`src/rtl/btn_debounce_bank.sv`:
```
// N-channel button conditioner: per-channel 2-flop synchroniser, symmetric
// press/release debounce, one-cycle press/release pulses and a one-shot
// long-press pulse. One instance serves a whole button bank.
// The release pulse port is named release_pulse because 'release' is a
// reserved word in SystemVerilog.
module btn_debounce_bank #(
  parameter int unsigned N          = 4,
  parameter int unsigned COUNT      = 5,
  parameter int unsigned LONG_W     = 8,
  parameter bit          ACTIVE_LOW = 1'b0
) (
  input  logic         clk,
  input  logic         rst_n,
  input  logic [N-1:0] btn,
  output logic [N-1:0] level,
  output logic [N-1:0] press,
  output logic [N-1:0] release_pulse,
  output logic [N-1:0] long_press,
  output logic         any_press
);

  localparam logic [COUNT-1:0]  CtrMax  = '1;
  localparam logic [LONG_W-1:0] HoldMax = '1;
  localparam logic [LONG_W-1:0] HoldPre = HoldMax - LONG_W'(1);

  logic [N-1:0]      btn_norm;
  logic [N-1:0]      sync0_q, sync1_q;
  logic [N-1:0]      stable_q, stable_d;
  logic [COUNT-1:0]  ctr_q [N];
  logic [COUNT-1:0]  ctr_d [N];
  logic [LONG_W-1:0] hold_q [N];
  logic [LONG_W-1:0] hold_d [N];
  logic [N-1:0]      press_q, press_d;
  logic [N-1:0]      release_q, release_d;
  logic [N-1:0]      long_q, long_d;
  logic              any_q;

  // Normalise so that 1 always means pressed.
  assign btn_norm = btn ^ {N{ACTIVE_LOW}};

  // Two-flop synchroniser; resets to the not-pressed value.
  always_ff @(posedge clk or negedge rst_n) begin
    if (!rst_n) begin
      sync0_q <= '0;
      sync1_q <= '0;
    end else begin
      sync0_q <= btn_norm;
      sync1_q <= sync0_q;
    end
  end

  // Debounce, edge pulses and hold counter next-state, per channel.
  always_comb begin
    stable_d  = stable_q;
    press_d   = '0;
    release_d = '0;
    long_d    = '0;
    for (int unsigned i = 0; i < N; i++) begin
      ctr_d[i]  = '0;
      hold_d[i] = hold_q[i];
      if (sync1_q[i] != stable_q[i]) begin
        if (ctr_q[i] == CtrMax) begin
          stable_d[i]  = sync1_q[i];
          press_d[i]   = sync1_q[i];
          release_d[i] = ~sync1_q[i];
        end else begin
          ctr_d[i] = ctr_q[i] + COUNT'(1);
        end
      end
      // A level edge clears the hold count; release therefore beats saturation.
      if (press_d[i] || release_d[i]) begin
        hold_d[i] = '0;
      end else if (stable_q[i] && (hold_q[i] != HoldMax)) begin
        hold_d[i] = hold_q[i] + LONG_W'(1);
        long_d[i] = (hold_q[i] == HoldPre);
      end
    end
  end

  // State and registered outputs.
  always_ff @(posedge clk or negedge rst_n) begin
    if (!rst_n) begin
      stable_q  <= '0;
      press_q   <= '0;
      release_q <= '0;
      long_q    <= '0;
      any_q     <= 1'b0;
      for (int unsigned i = 0; i < N; i++) begin
        ctr_q[i]  <= '0;
        hold_q[i] <= '0;
      end
    end else begin
      stable_q  <= stable_d;
      press_q   <= press_d;
      release_q <= release_d;
      long_q    <= long_d;
      any_q     <= |press_q;
      for (int unsigned i = 0; i < N; i++) begin
        ctr_q[i]  <= ctr_d[i];
        hold_q[i] <= hold_d[i];
      end
    end
  end

  assign level         = stable_q;
  assign press         = press_q;
  assign release_pulse = release_q;
  assign long_press    = long_q;
  assign any_press     = any_q;

endmodule

```
`config.mk`:
```
export PLATFORM = ihp-sg13g2
export DESIGN_NAME = btn_debounce_bank
export DESIGN_NICKNAME = d
export VERILOG_FILES = /design/src/rtl/btn_debounce_bank.sv
export SDC_FILE = /design/constraint.sdc
export NUM_CORES = 1
export LEC_CHECK = 0
export ABC_CLOCK_PERIOD_IN_PS = 1630
export BUFFER_PORTS_ARGS = -buffer_cell sg13g2_buf_2
export CAP_MARGIN = 20
export CORE_MARGIN = 30
export CORE_UTILIZATION = 58
export DETAILED_ROUTE_END_ITERATION = 10
export GPL_ROUTABILITY_DRIVEN = 0
export PLACE_DENSITY = 0.92
export SYNTH_ARGS = -nofsm -noshare
export SYNTH_HDL_FRONTEND = slang
export SYNTH_SLANG_ARGS = --single-unit
```
`constraint.sdc`:
```
create_clock -name clk -period 1.63 [get_ports clk]
set_input_delay 0.163 -clock clk [delete_from_list [all_inputs] [get_ports clk]]
set_output_delay 0.163 -clock clk [all_outputs]
set_load 0.005 [all_outputs]
```
* Yosys cells after proc, flatten, opt, wreduce, memory -nomap -nowiden
Cells that the tools add are included.
** Operators by class
- $add $sub $neg :: 8
- Eq/ne operators :: 16
- Mux-type cells :: 40
- Bitwise operators :: 4
- Reduce and logical (&&, ||, !) cells :: 17
** Operators by type and width (number)
- $mux W8 :: 8
- $mux W5 :: 8
- $add A8 B1 Y8 const B :: 4
- $eq A8 B8 Y1 const B :: 4
- $ne A8 B8 Y1 const B :: 4
- $mux W1 :: 24
- $add A5 B1 Y5 const B :: 4
- $eq A5 B5 Y1 const B :: 4
- $reduce_and A2 Y1 :: 4
- $reduce_bool A2 Y1 :: 4
- $logic_and A1 B1 Y1 :: 4
- $logic_or A1 B1 Y1 :: 4
- $ne A1 B1 Y1 :: 4
- $not A1 Y1 :: 4
- $reduce_or A4 Y1 :: 1
** Storage, ports and cells
- Register bits after elaboration :: 77
- Input port bits :: 6
- Output and inout port bits :: 17
- Logic and storage cells :: 103

* Logic depth before layout (Yosys ltp)
Gate-level depths: netlist (run 1).
- Word-level depth :: 5
- Mapped depth :: 6
- Gate-level depth less buffers :: 5

* Least setup slack after synthesis (run 1)
OpenSTA, ideal clock, no wires.
- Path type :: register to register
- Start point :: register ctr_q[15] (netlist name)
- End point :: register hold_q[29] (netlist name)
- Library setup time :: 132 ps
- Arrival time :: 997 ps
- Data required time :: 1498 ps
- Path slack :: 501 ps
- Cell stages (with the launch flop) :: 6
- Buffers on the path :: 0
- Clock period less this slack :: 1129 ps
- Path through :: dfrbpq_1 and4_2 nand3b_1 a221oi_1 a21o_1 a21oi_1
** On the way
- Cells in the longest elaborated chain, start to end :: 5
- Elaborated cells between the ends (all ways) :: 8
- Classes of those cells :: 1 x eq/ne; 5 x mux; 2 x reduce/logical
** Ends and longest elaborated chain
- from (decl) :: line 29 : logic [COUNT-1:0] ctr_q [N];
- from (signal, indexed assignment) :: line 99 : ctr_q[i] <= ctr_d[i];
- $eq A5 B5 Y1 * :: line 62 : if (ctr_q[i] == CtrMax) begin
- $mux W1 :: line 62
- $mux W1 :: line 61 : if (sync1_q[i] != stable_q[i]) begin
- $logic_or A1 B1 Y1 * :: line 71 : if (press_d[i] || release_d[i]) begin
- $mux W8 / $reduce_bool A2 Y1 (equally long branches)
- to (signal, indexed assignment) :: line 100 : hold_q[i] <= hold_d[i];
- to (decl) :: line 31 : logic [LONG_W-1:0] hold_q [N];
Mark *: on every way between the ends. The rest lies on a longest branch, timed or not.
A chain may end at the register's enable or synchronous reset.

* Worst setup path in the final report (run 1)
- Start point :: register ctr_q[15] (netlist name)
- End point :: register hold_q[30] (netlist name)
The elaborated chain is that of the path after synthesis.

==> results of run 1 <==
==> placed cells by master, fill, tap and decap left out <==
cell           instances
inv_1                 13
buf_8                 16
a221oi_1               2
a21oi_1               17
mux2_1                 2
and4_1                 7
and4_2                 1
xnor2_1               22
xor2_1                12
buf_1                 17
nor4_1                 5
buf_2                 22
buf_4                  1
nor2_1                61
a21o_1                 2
o21ai_1                5
dlygate4sd3_1          4
nor2b_1                3
nand4_1               10
or4_1                  1
nor3_1                11
nand2_1               26
nand3b_1               3
and2_1                 5
and3_1                 4
nand3_1               13
or2_1                  2
dfrbpq_1              77
nand2b_1               1
==> worst reg2reg max path, stage by stage, from the launching register on <==
cell	delay (ns)
dfrbpq_1	0.23
and4_2	0.23
nand3b_1	0.18
a221oi_1	0.30
a21oi_1	0.14
nor3_1	0.10
==> through the flow <==
step / hold slack (ns) / worst slack [ns] / cell area, sq um / utilization, %
final: 0.0614 / 0.326 / 6740 / 68.0
after global routing: 0.0608 / 0.213 / 6740 / 68.0
after CTS: 0.0586 / 0.326 / 6740 / 68.0
after detailed placement: 0.184 / 0.340 / 6270 / 63.3
after global placement: 0.185 / 0.402 / 6270 / 63.3
after floorplan: 0.184 / 0.501 / 5950 / -
==> per-layer routing <==
metal / vias to the layer above / routed length (um) / global-route usage, %
Metal5: - / 6 / 0
Metal4: 2 / 298 / 0.0519
Metal3: 55 / 3490 / 6.51
Metal2: 1092 / 5000 / 13.4
Metal1: 1228 / - / -
==> power by group through the flow <==
stage                     clock network [mW]  registers (mW)  logic, mW
after floorplan                            0            2.62     0.0243
after global placement                     0            2.63     0.0599
after detailed placement                   0            2.63     0.0637
after CTS                               1.23            2.60     0.0707
after global routing                    1.29            2.60     0.0763
final                                   1.21            2.60     0.0689
==> worst max-delay path by stage <==
stage                         from                endpoint  slack (ns)
5_1_grt        ctr_q[15]$_DFF_PN0_  hold_q[29]$_DFFE_PN0P_        0.21
3_3_place_gp   ctr_q[15]$_DFF_PN0_  hold_q[29]$_DFFE_PN0P_        0.40
4_1_cts        ctr_q[15]$_DFF_PN0_  hold_q[29]$_DFFE_PN0P_        0.33
3_5_place_dp   ctr_q[15]$_DFF_PN0_  hold_q[29]$_DFFE_PN0P_        0.34
6_report       ctr_q[15]$_DFF_PN0_  hold_q[30]$_DFFE_PN0P_        0.33
2_1_floorplan  ctr_q[15]$_DFF_PN0_  hold_q[29]$_DFFE_PN0P_        0.50
==> state kept, by name (all words and copies together) (netlist names) <==
signal and count:
level 4, sync1_q 4, ctr_q 20, sync0_q 4, release_pulse 4, long_press 4
hold_q 32, press 4, any_press 1
==> cell families after synthesis <==
family,Yosys count,share of synthesized area [%]
buf+inv,11,1.04
mux,2,0.610
flops,77,63.4
simple gates,153,22.4
xor+xnor,34,8.29
compound gates,26,4.27
==> layout make-up <==
class	instances	area [sq um]	area share, %
inverter	10	54.4	0.808
multi-input combinational	215	2120	31.4
clock inverter	3	16.3	0.242
clock buffer	17	392	5.81
timing repair buffer	43	388	5.76
sequential	77	3770	56.0
==> timing repair <==
| item | 4_1_cts | 5_1_grt |
|---|---|---|
| gates resized for setup | 0 | 0 |
| hold buffers | 4 | 0 |
| hold endpoints to repair | 4 | 0 |
==> impl_metrics.py, run 1 <==
metrics = {
    "run_status": {
        "outcome": "finished, violations left",
        "violations": "fanout limit",
    },
    "sta": {
        "hold_viol": 0,
        "drv_fanout": 1,
        "slew_violations": 0,
        "fin_crit_sh_pct": 80.0,
        "rsz0062_at_grt": "false",
        "finalCriticalPeriod_ns": 1.30,
        "finalSetupTns_ns": 0,
        "relSlewSlack_pct": 86.7,
        "skew_ns": 0.00222,
        "worstMarginPinSlew_ns": 0.333,
        "fmax_mhz": 767,
        "setup_viol": 0,
    },
    "yosys": {
        "ys_warn_count": 1,
        "synthTopCellsByCount": "dfrbpq_1, nor2_1, nand2_1",
        "netlist_area_sq_um": 5950,
        "synth_cells": 303,
        "synth_nets": 309,
        "synth_flop_cell": "dfrbpq_1",
        "yosysMostFrequentCell": "dfrbpq_1",
        "synth_top_area_share_pct": 63.4,
        "yosysTopAreaCell": "dfrbpq_1",
        "yosysSeqAreaShare_pct": 63.4,
        "synthTopCellsByArea": "dfrbpq_1, nor2_1, xnor2_1",
        "ys_types": 25,
        "ys_seq_elements": 77,
        "avgSynthCellArea_sq_um": 19.6,
    },
    "placement": {
        "placed_cells": 341,
        "port_buffers": 22,
        "dp_hpwl_um": 6400,
    },
    "die": {
        "die_h_um": 161,
        "fp.dieW_um": 161,
        "fp-row-count": 26,
        "core_area_sq_um": 9910,
        "initial_core_util_pct": 60.1,
        "taps": 0,
        "ios": 23,
        "die_area_sq_um": 26000,
    },
    "setup_path": {
        "cpPeakStageDelay_ns": 0.30,
        "worstPathMaxFanout": 5,
        "r2r-end": "hold_q[30]$_DFFE_PN0P_",
        "r2r_cells": 5,
        "arrival_ns": 1.50,
        "crit_buf_inv": 0,
        "regToRegStartpoint": "ctr_q[15]$_DFF_PN0_",
        "crit_slowest_cell": "a221oi_1",
        "path_depth": 5,
        "crit_required_ns": 1.83,
        "cp_top_family": "simple AND/OR/NAND/NOR gates",
        "r2r_setup_slack_ns": 0.33,
        "critPathKind": "flip-flop to flip-flop",
        "setup.worst_path.end_class": "flip-flop",
        "startpoint_type": "flip-flop",
        "path_cells": "and4_2 -> nand3b_1 -> a221oi_1 -> a21oi_1 -> nor3_1",
    },
    "route": {
        "detail-route-antenna-nets": 0,
        "wire_per_inst_um": 24.1,
        "routed_wl_um": 8800,
        "viasPerCell": 6.51,
        "routed-via-count": 2377,
        "drtIter0Drc": 198,
        "dr.pass1.iters": 4,
        "route.detailed.drc": 0,
    },
    "layout": {
        "layout-drive-gt1-share_pct": 11.0,
        "fillCellCount": 422,
        "syn_to_final_growth_pct": 13.3,
        "diodes": 0,
        "fin_nets": 370,
        "stdcell_count": 365,
    },
    "power": {
        "ir_drop_v": 0.00463,
        "comb_power_share_pct": 1.8,
        "p_int_mw": 3.36,
        "finalPower_mw": 3.88,
        "p_seq_share_pct": 67.1,
        "switchingPower_uw": 526,
        "p_per_area_nw_per_um2": 576,
        "p_leak_nw": 241,
        "power_frac_clock_pct": 31.2,
        "p_sw_share_pct": 13.5,
    },
    "cts": {
        "cts_buffers": 17,
        "cts_setup_buffers": 0,
        "clk_latency_ns": 0.33,
        "cts_root_buf": "buf_4",
        "cts.clk_slew.worst_paths_ns": 0.03,
        "htreeDepth": 4,
        "cts_sinks": 77,
        "cts_max_path_buffers": 2,
        "cts_tree": "done",
    },
    "min_path": {
        "hold_class": "primary input to asynchronous set/reset pin",
    },
    "flow_run": {
        "drv_cap": 0,
    },
    "global_route": {
        "overflow": 0,
        "grt_first_pass_wirelength_um": 14300,
        "grt_max_degree": 17,
        "antenna_found_initial": 0,
        "grt_usage_pct": 4.78,
        "grt_pass1_vias": 2323,
    },
}
Power figures use the tool's default switching activity.
==> inputs of run 2 (changes only) <==
- ABC_CLOCK_PERIOD_IN_PS: 1630 -> 1200
- CORE_UTILIZATION: 58 -> 53
- PLACE_DENSITY: 0.92 -> 0.88
- clock period: 1.63 -> 1.2 ns (I/O delays scaled with it)
==> run 2 against run 1 <==
Effect of this change: the flow still finishes with violations (fanout limit); routed wire length decreased by 0.22%; register-to-register slack got worse by 0.26 ns; utilization decreased by 3.4 points; sequential power increased by 36%; sequential cell count unchanged; final cell count increased by 6.3%; worst setup slack got worse by 0.26 ns; clock skew increased by 0.0015 ns; first-iteration DRC count decreased by 11%; combinational power increased by 61%; critical path type unchanged; critical endpoint is now hold_q[12]$_DFFE_PN0P_.
==> impl_metrics.py, run 2 (synthesized netlist as in run 1, its figures left out) <==
metrics = {
    "sta": {
        "rsz0062_at_grt": "true",
        "setup_viol": 0,
        "hold_viol": 0,
        "worstMarginPinSlew_ns": 0.230,
        "finalCriticalPeriod_ns": 1.13,
        "fin_crit_sh_pct": 94.2,
        "drv_fanout": 1,
        "slew_violations": 0,
        "fin_ws_ns": 0.0694,
        "skew_ns": 0.00370,
        "fmax_mhz": 885,
        "finalSetupTns_ns": 0,
        "relSlewSlack_pct": 90.8,
    },
    "layout": {
        "largestRegisters": "hold_q x32, ctr_q x20",
        "fillCellCount": 499,
        "final_common_cell": "dfrbpq_1",
        "layout-drive-gt1-share_pct": 13.4,
        "diodes": 0,
        "largest_reg_flops": 32,
        "fin_nets": 393,
        "largest_register": "hold_q",
        "syn_to_final_growth_pct": 17.0,
        "mostFrequentLayoutCells": "dfrbpq_1, nor2_1, buf_1",
    },
    "route": {
        "detail-route-antenna-nets": 0,
        "wl_metal2_um": 4960,
        "wl_metal4_um": 291,
        "dr.pass1.iters": 4,
        "routed-via-count": 2358,
        "wire_per_inst_um": 22.6,
        "drtIter0Drc": 177,
        "routed_wl_um": 8780,
        "viasPerCell": 6.08,
        "wl_metal3_um": 3490,
        "route.detailed.drc": 0,
    },
    "setup_path": {
        "setup.worst_path.end_class": "flip-flop",
        "critPathKind": "flip-flop to flip-flop",
        "arrival_ns": 1.33,
        "crit_required_ns": 1.40,
        "startpoint_type": "flip-flop",
        "worstPathMaxFanout": 4,
    },
    "cts": {
        "clk_latency_ns": 0.33,
        "cts_sinks": 77,
        "cts_buffers": 17,
        "htreeDepth": 4,
        "cts_root_buf": "buf_4",
        "cts_max_path_buffers": 2,
        "cts.clk_slew.worst_paths_ns": 0.03,
        "cts_tree": "done",
    },
    "placement": {
        "port_buffers": 22,
        "dp_hpwl_um": 6630,
        "post-place-ws_ns": 0.0117,
    },
    "run_status": {
        "outcome": "finished, violations left",
        "violations": "fanout limit",
    },
    "global_route": {
        "grt_pass1_vias": 2400,
        "grt_usage_pct": 4.55,
        "grt_first_pass_wirelength_um": 14500,
        "antenna_found_initial": 0,
        "grt_max_degree": 17,
        "overflow": 0,
    },
    "die": {
        "initial_core_util_pct": 55.2,
        "die_h_um": 166,
        "taps": 0,
        "fp.dieW_um": 166,
        "die_area_sq_um": 27500,
        "ios": 23,
        "fp-row-count": 27,
        "core_area_sq_um": 10800,
    },
    "min_path": {
        "hold_class": "flip-flop to flip-flop",
    },
    "power": {
        "finalPower_mw": 5.27,
        "p_per_area_nw_per_um2": 757,
        "p_leak_nw": 281,
        "ir_drop_v": 0.00722,
    },
    "flow_run": {
        "drv_cap": 0,
    },
}
-- run 2: changes by cell type in the layout (fill, tap and decap cells not counted), moves of 2 or more --
cell,previous run,this run
buf_2,22,29
buf_1,17,31
a21oi_2,0,2
a21oi_1,17,15
-- run 2: timing repair --
action,4_1_cts,5_1_grt
hold endpoints to repair,4,4
hold buffers,4,1
gates resized for setup,0,6
setup buffers,0,2
setup endpoints to repair,0,6
-- run 2: area by class of cell --
class / instances / area, sq um / share of cell area [%]
clock buffers: 17 / 392 / 5.63
multi-input cells: 215 / 2140 / 30.7
inverters: 10 / 54.4 / 0.781
repair buffers: 66 / 593 / 8.52
clock inverters: 3 / 16.3 / 0.234
flip-flops and latches: 77 / 3770 / 54.2
-- run 2: metal layers --
layer / track usage, % / vias up / part of all wire (%)
Metal1: - / 1263 / -
Metal2: 12.0 / 1026 / 57
Metal3: 6.80 / 65 / 40
Metal4: 0 / 4 / 3.3
Metal5: 0 / - / 0.36
-- run 2: final timing paths --
kind | startpoint | endpoint | slack, ns | depth (start not counted)
max reg2reg | ctr_q[7]$_DFF_PN0_ | hold_q[12]$_DFFE_PN0P_ | 0.07 | 6
min | sync0_q[1]$_DFF_PN0_ | sync1_q[1]$_DFF_PN0_ | 0.19 | 0
max | ctr_q[7]$_DFF_PN0_ | hold_q[12]$_DFFE_PN0P_ | 0.07 | 6
min in group asynchronous | rst_n | hold_q[18]$_DFFE_PN0P_ | 0.38 | 2
min reg2reg | sync0_q[1]$_DFF_PN0_ | sync1_q[1]$_DFF_PN0_ | 0.19 | 0
max in group asynchronous | rst_n | ctr_q[9]$_DFF_PN0_ | 0.44 | 4
-- run 2: metrics by stage --
stage	instance area [sq um]	hold slack, ns	cells	utilization [%]
6_report	6970	0.194	388	64.6
5_1_grt	6970	0.198	388	64.6
4_1_cts	6910	0.00682	385	64.1
3_5_place_dp	6440	0.187	361	59.7
3_3_place_gp	6440	0.184	361	59.7
2_1_floorplan	5950	0.152	303	-
-- run 2: report_power, final --
part | internal [mW] | switching (mW)
combinational | 0.0488 | 0.0626
clock | 1.01 | 0.619
sequential | 3.51 | 0.0194
total | 4.57 | 0.701
-- run 2: worst max-delay path: stages, from the launching register on --
cell and delay (ns):
dfrbpq_1 0.20, and4_2 0.22, nand3_1 0.10, a221oi_1 0.22
buf_1 0.12, xnor2_1 0.06, nor2_1 0.06
==> inputs of run 3 (changes only) <==
- ABC_CLOCK_PERIOD_IN_PS: 1200 -> 1250
- CORE_UTILIZATION: 53 -> 45
- PLACE_DENSITY: 0.88 -> 0.76
- clock period: 1.2 -> 1.25 ns (I/O delays scaled with it)
==> run 3 against run 2 <==
Effect of this change: the run still ends with fanout limit unresolved; clock-buffer cell count unchanged; worst setup slack better by 0.012 ns; first-iteration DRC count down 49%; utilization down 12 points; register-to-register slack about the same; maximum frequency down 3.3%; final cell count down 2.3%; combinational power down 13%; sequential power down 4%; clock skew up 0.0036 ns; clock power down 3%; design area down 1.6%; critical path type unchanged.
==> impl_metrics.py, run 3 (synthesized netlist as in run 1, its figures left out) <==
metrics = {
    "power": {
        "p_per_area_nw_per_um2": 739,
        "p_int_mw": 4.38,
        "p_sw_share_pct": 13.5,
        "p_leak_nw": 422,
        "ir_drop_v": 0.00977,
        "switchingPower_uw": 681,
        "power_frac_clock_pct": 31.1,
        "p_seq_share_pct": 67.0,
        "comb_power_share_pct": 1.9,
    },
    "min_path": {
        "hold_class": "primary input to asynchronous set/reset pin",
    },
    "sta": {
        "setup_viol": 0,
        "finalCriticalPeriod_ns": 1.17,
        "fmax_mhz": 855,
        "relSlewSlack_pct": 87.6,
        "rsz0062_at_grt": "false",
        "hold_viol": 0,
        "slew_violations": 0,
        "drv_fanout": 1,
        "fin_crit_sh_pct": 93.5,
        "finalSetupTns_ns": 0,
        "skew_ns": 0.00733,
        "worstMarginPinSlew_ns": 0.311,
    },
    "setup_path": {
        "r2r_setup_slack_ns": 0.08,
        "setup.worst_path.end_class": "flip-flop",
        "regToRegStartpoint": "ctr_q[5]$_DFF_PN0_",
        "r2r-end": "hold_q[13]$_DFFE_PN0P_",
        "worstPathMaxFanout": 5,
        "startpoint_type": "flip-flop",
        "arrival_ns": 1.38,
        "critPathKind": "flip-flop to flip-flop",
        "r2r_cells": 5,
        "crit_required_ns": 1.47,
    },
    "die": {
        "taps": 0,
        "fp.dieW_um": 175,
        "ios": 23,
        "die_area_sq_um": 30600,
        "initial_core_util_pct": 45.7,
        "die_h_um": 175,
        "fp-row-count": 30,
        "core_area_sq_um": 13000,
    },
    "route": {
        "wire_per_inst_um": 22.0,
        "route.detailed.drc": 0,
        "routed-via-count": 2306,
        "viasPerCell": 6.08,
        "drtIter0Drc": 90,
        "routed_wl_um": 8330,
        "dr.pass1.iters": 4,
        "detail-route-antenna-nets": 0,
    },
    "layout": {
        "fillCellCount": 700,
        "largest_register": "hold_q",
        "fin_nets": 384,
        "diodes": 0,
        "fin_util_pct": 52.7,
        "mostFrequentLayoutCells": "dfrbpq_1, nor2_1, buf_2",
        "syn_to_final_growth_pct": 15.2,
        "final_common_cell": "dfrbpq_1",
        "layout-drive-gt1-share_pct": 12.4,
        "largest_reg_flops": 32,
        "largestRegisters": "hold_q x32, ctr_q x20",
    },
    "global_route": {
        "overflow": 0,
        "grt_max_degree": 17,
        "grt_usage_pct": 3.96,
        "antenna_found_initial": 0,
        "grt_pass1_vias": 2394,
        "grt_first_pass_wirelength_um": 14000,
    },
    "cts": {
        "cts_setup_buffers": 0,
        "cts.clk_slew.worst_paths_ns": 0.03,
        "cts_max_path_buffers": 2,
        "cts_root_buf": "buf_4",
        "htreeDepth": 4,
        "cts_tree": "done",
        "cts_buffers": 17,
        "cts_sinks": 77,
        "clk_latency_ns": 0.33,
    },
    "placement": {
        "dp_hpwl_um": 6220,
        "port_buffers": 22,
    },
    "flow_run": {
        "drv_cap": 0,
    },
    "run_status": {
        "outcome": "finished, violations left",
        "violations": "fanout limit",
    },
}
[run 3: cell types whose count changed in the layout (fill, tap and decap cells not counted), sizes merged]
| cell | previous run | this run |
|---|---|---|
| dlygate4sd3 | 5 | 4 |
| buf | 78 | 70 |
[run 3: area by class of cell]
class                           count  area (sq um)  area share [%]
Multi-Input combinational cell    215          2120            30.9
Inverter                           10          54.4           0.794
Sequential cell                    77          3770            55.0
Clock inverter                      3          16.3           0.238
Timing Repair Buffer               57           503            7.33
Clock buffer                       17           392            5.72
[run 3: routing by layer]
layer	wire (um)	share of wire, %	track usage, %
Metal3	3690	44	6.54
Metal2	4560	55	9.62
Metal4	58	0.70	0
Metal5	11	0.13	0
[run 3: worst max-delay path, cell delays in order, from the launching register on]
cell and delay (ns):
dfrbpq_1 0.23, and4_1 0.21, nand3_1 0.12, a221oi_1 0.25
nand2_1 0.11, mux2_1 0.14
[run 3: how the worst max path moves through the flow]
stage                   startpoint                     end  slack [ns]  cells past startpoint
2_1_floorplan  ctr_q[15]$_DFF_PN0_  hold_q[29]$_DFFE_PN0P_        0.12                      5
3_3_place_gp    ctr_q[5]$_DFF_PN0_  hold_q[13]$_DFFE_PN0P_        0.12                      5
3_5_place_dp    ctr_q[5]$_DFF_PN0_  hold_q[13]$_DFFE_PN0P_        0.09                      5
4_1_cts         ctr_q[5]$_DFF_PN0_  hold_q[13]$_DFFE_PN0P_        0.08                      5
5_1_grt         ctr_q[5]$_DFF_PN0_  hold_q[14]$_DFFE_PN0P_       0.009                      5
6_report        ctr_q[5]$_DFF_PN0_  hold_q[13]$_DFFE_PN0P_        0.08                      5
[run 3: what timing repair did]
action                                  4_1_cts  5_1_grt
endpoints found under the setup margin        0        1
resized for setup                             0        1
endpoints found under the hold margin         4        0
hold buffers                                  4        0
[run 3: power groups by stage]
stage	Clock, mW	Sequential (mW)	Combinational, mW
after floorplan	0	3.42	0.0317
after global placement	0	3.42	0.0869
after detailed placement	0	3.42	0.0895
after CTS	1.63	3.39	0.0981
after global routing	1.71	3.39	0.108
final	1.58	3.39	0.0963
[run 3: per-stage QoR]
| stage | hold slack, ns | cell area (sq um) | setup WS (ns) | power (mW) | instances |
|---|---|---|---|---|---|
| global route | 0.00215 | 6850 | 0.00872 | 5.21 | 379 |
| finish | 0.0282 | 6850 | 0.0810 | 5.06 | 379 |
| detailed placement | 0.186 | 6380 | 0.0862 | 3.51 | 355 |
| floorplan | 0.157 | 5950 | 0.121 | 3.45 | 303 |
| CTS | 0.0179 | 6850 | 0.0805 | 5.11 | 379 |
| global placement | 0.186 | 6380 | 0.124 | 3.51 | 355 |
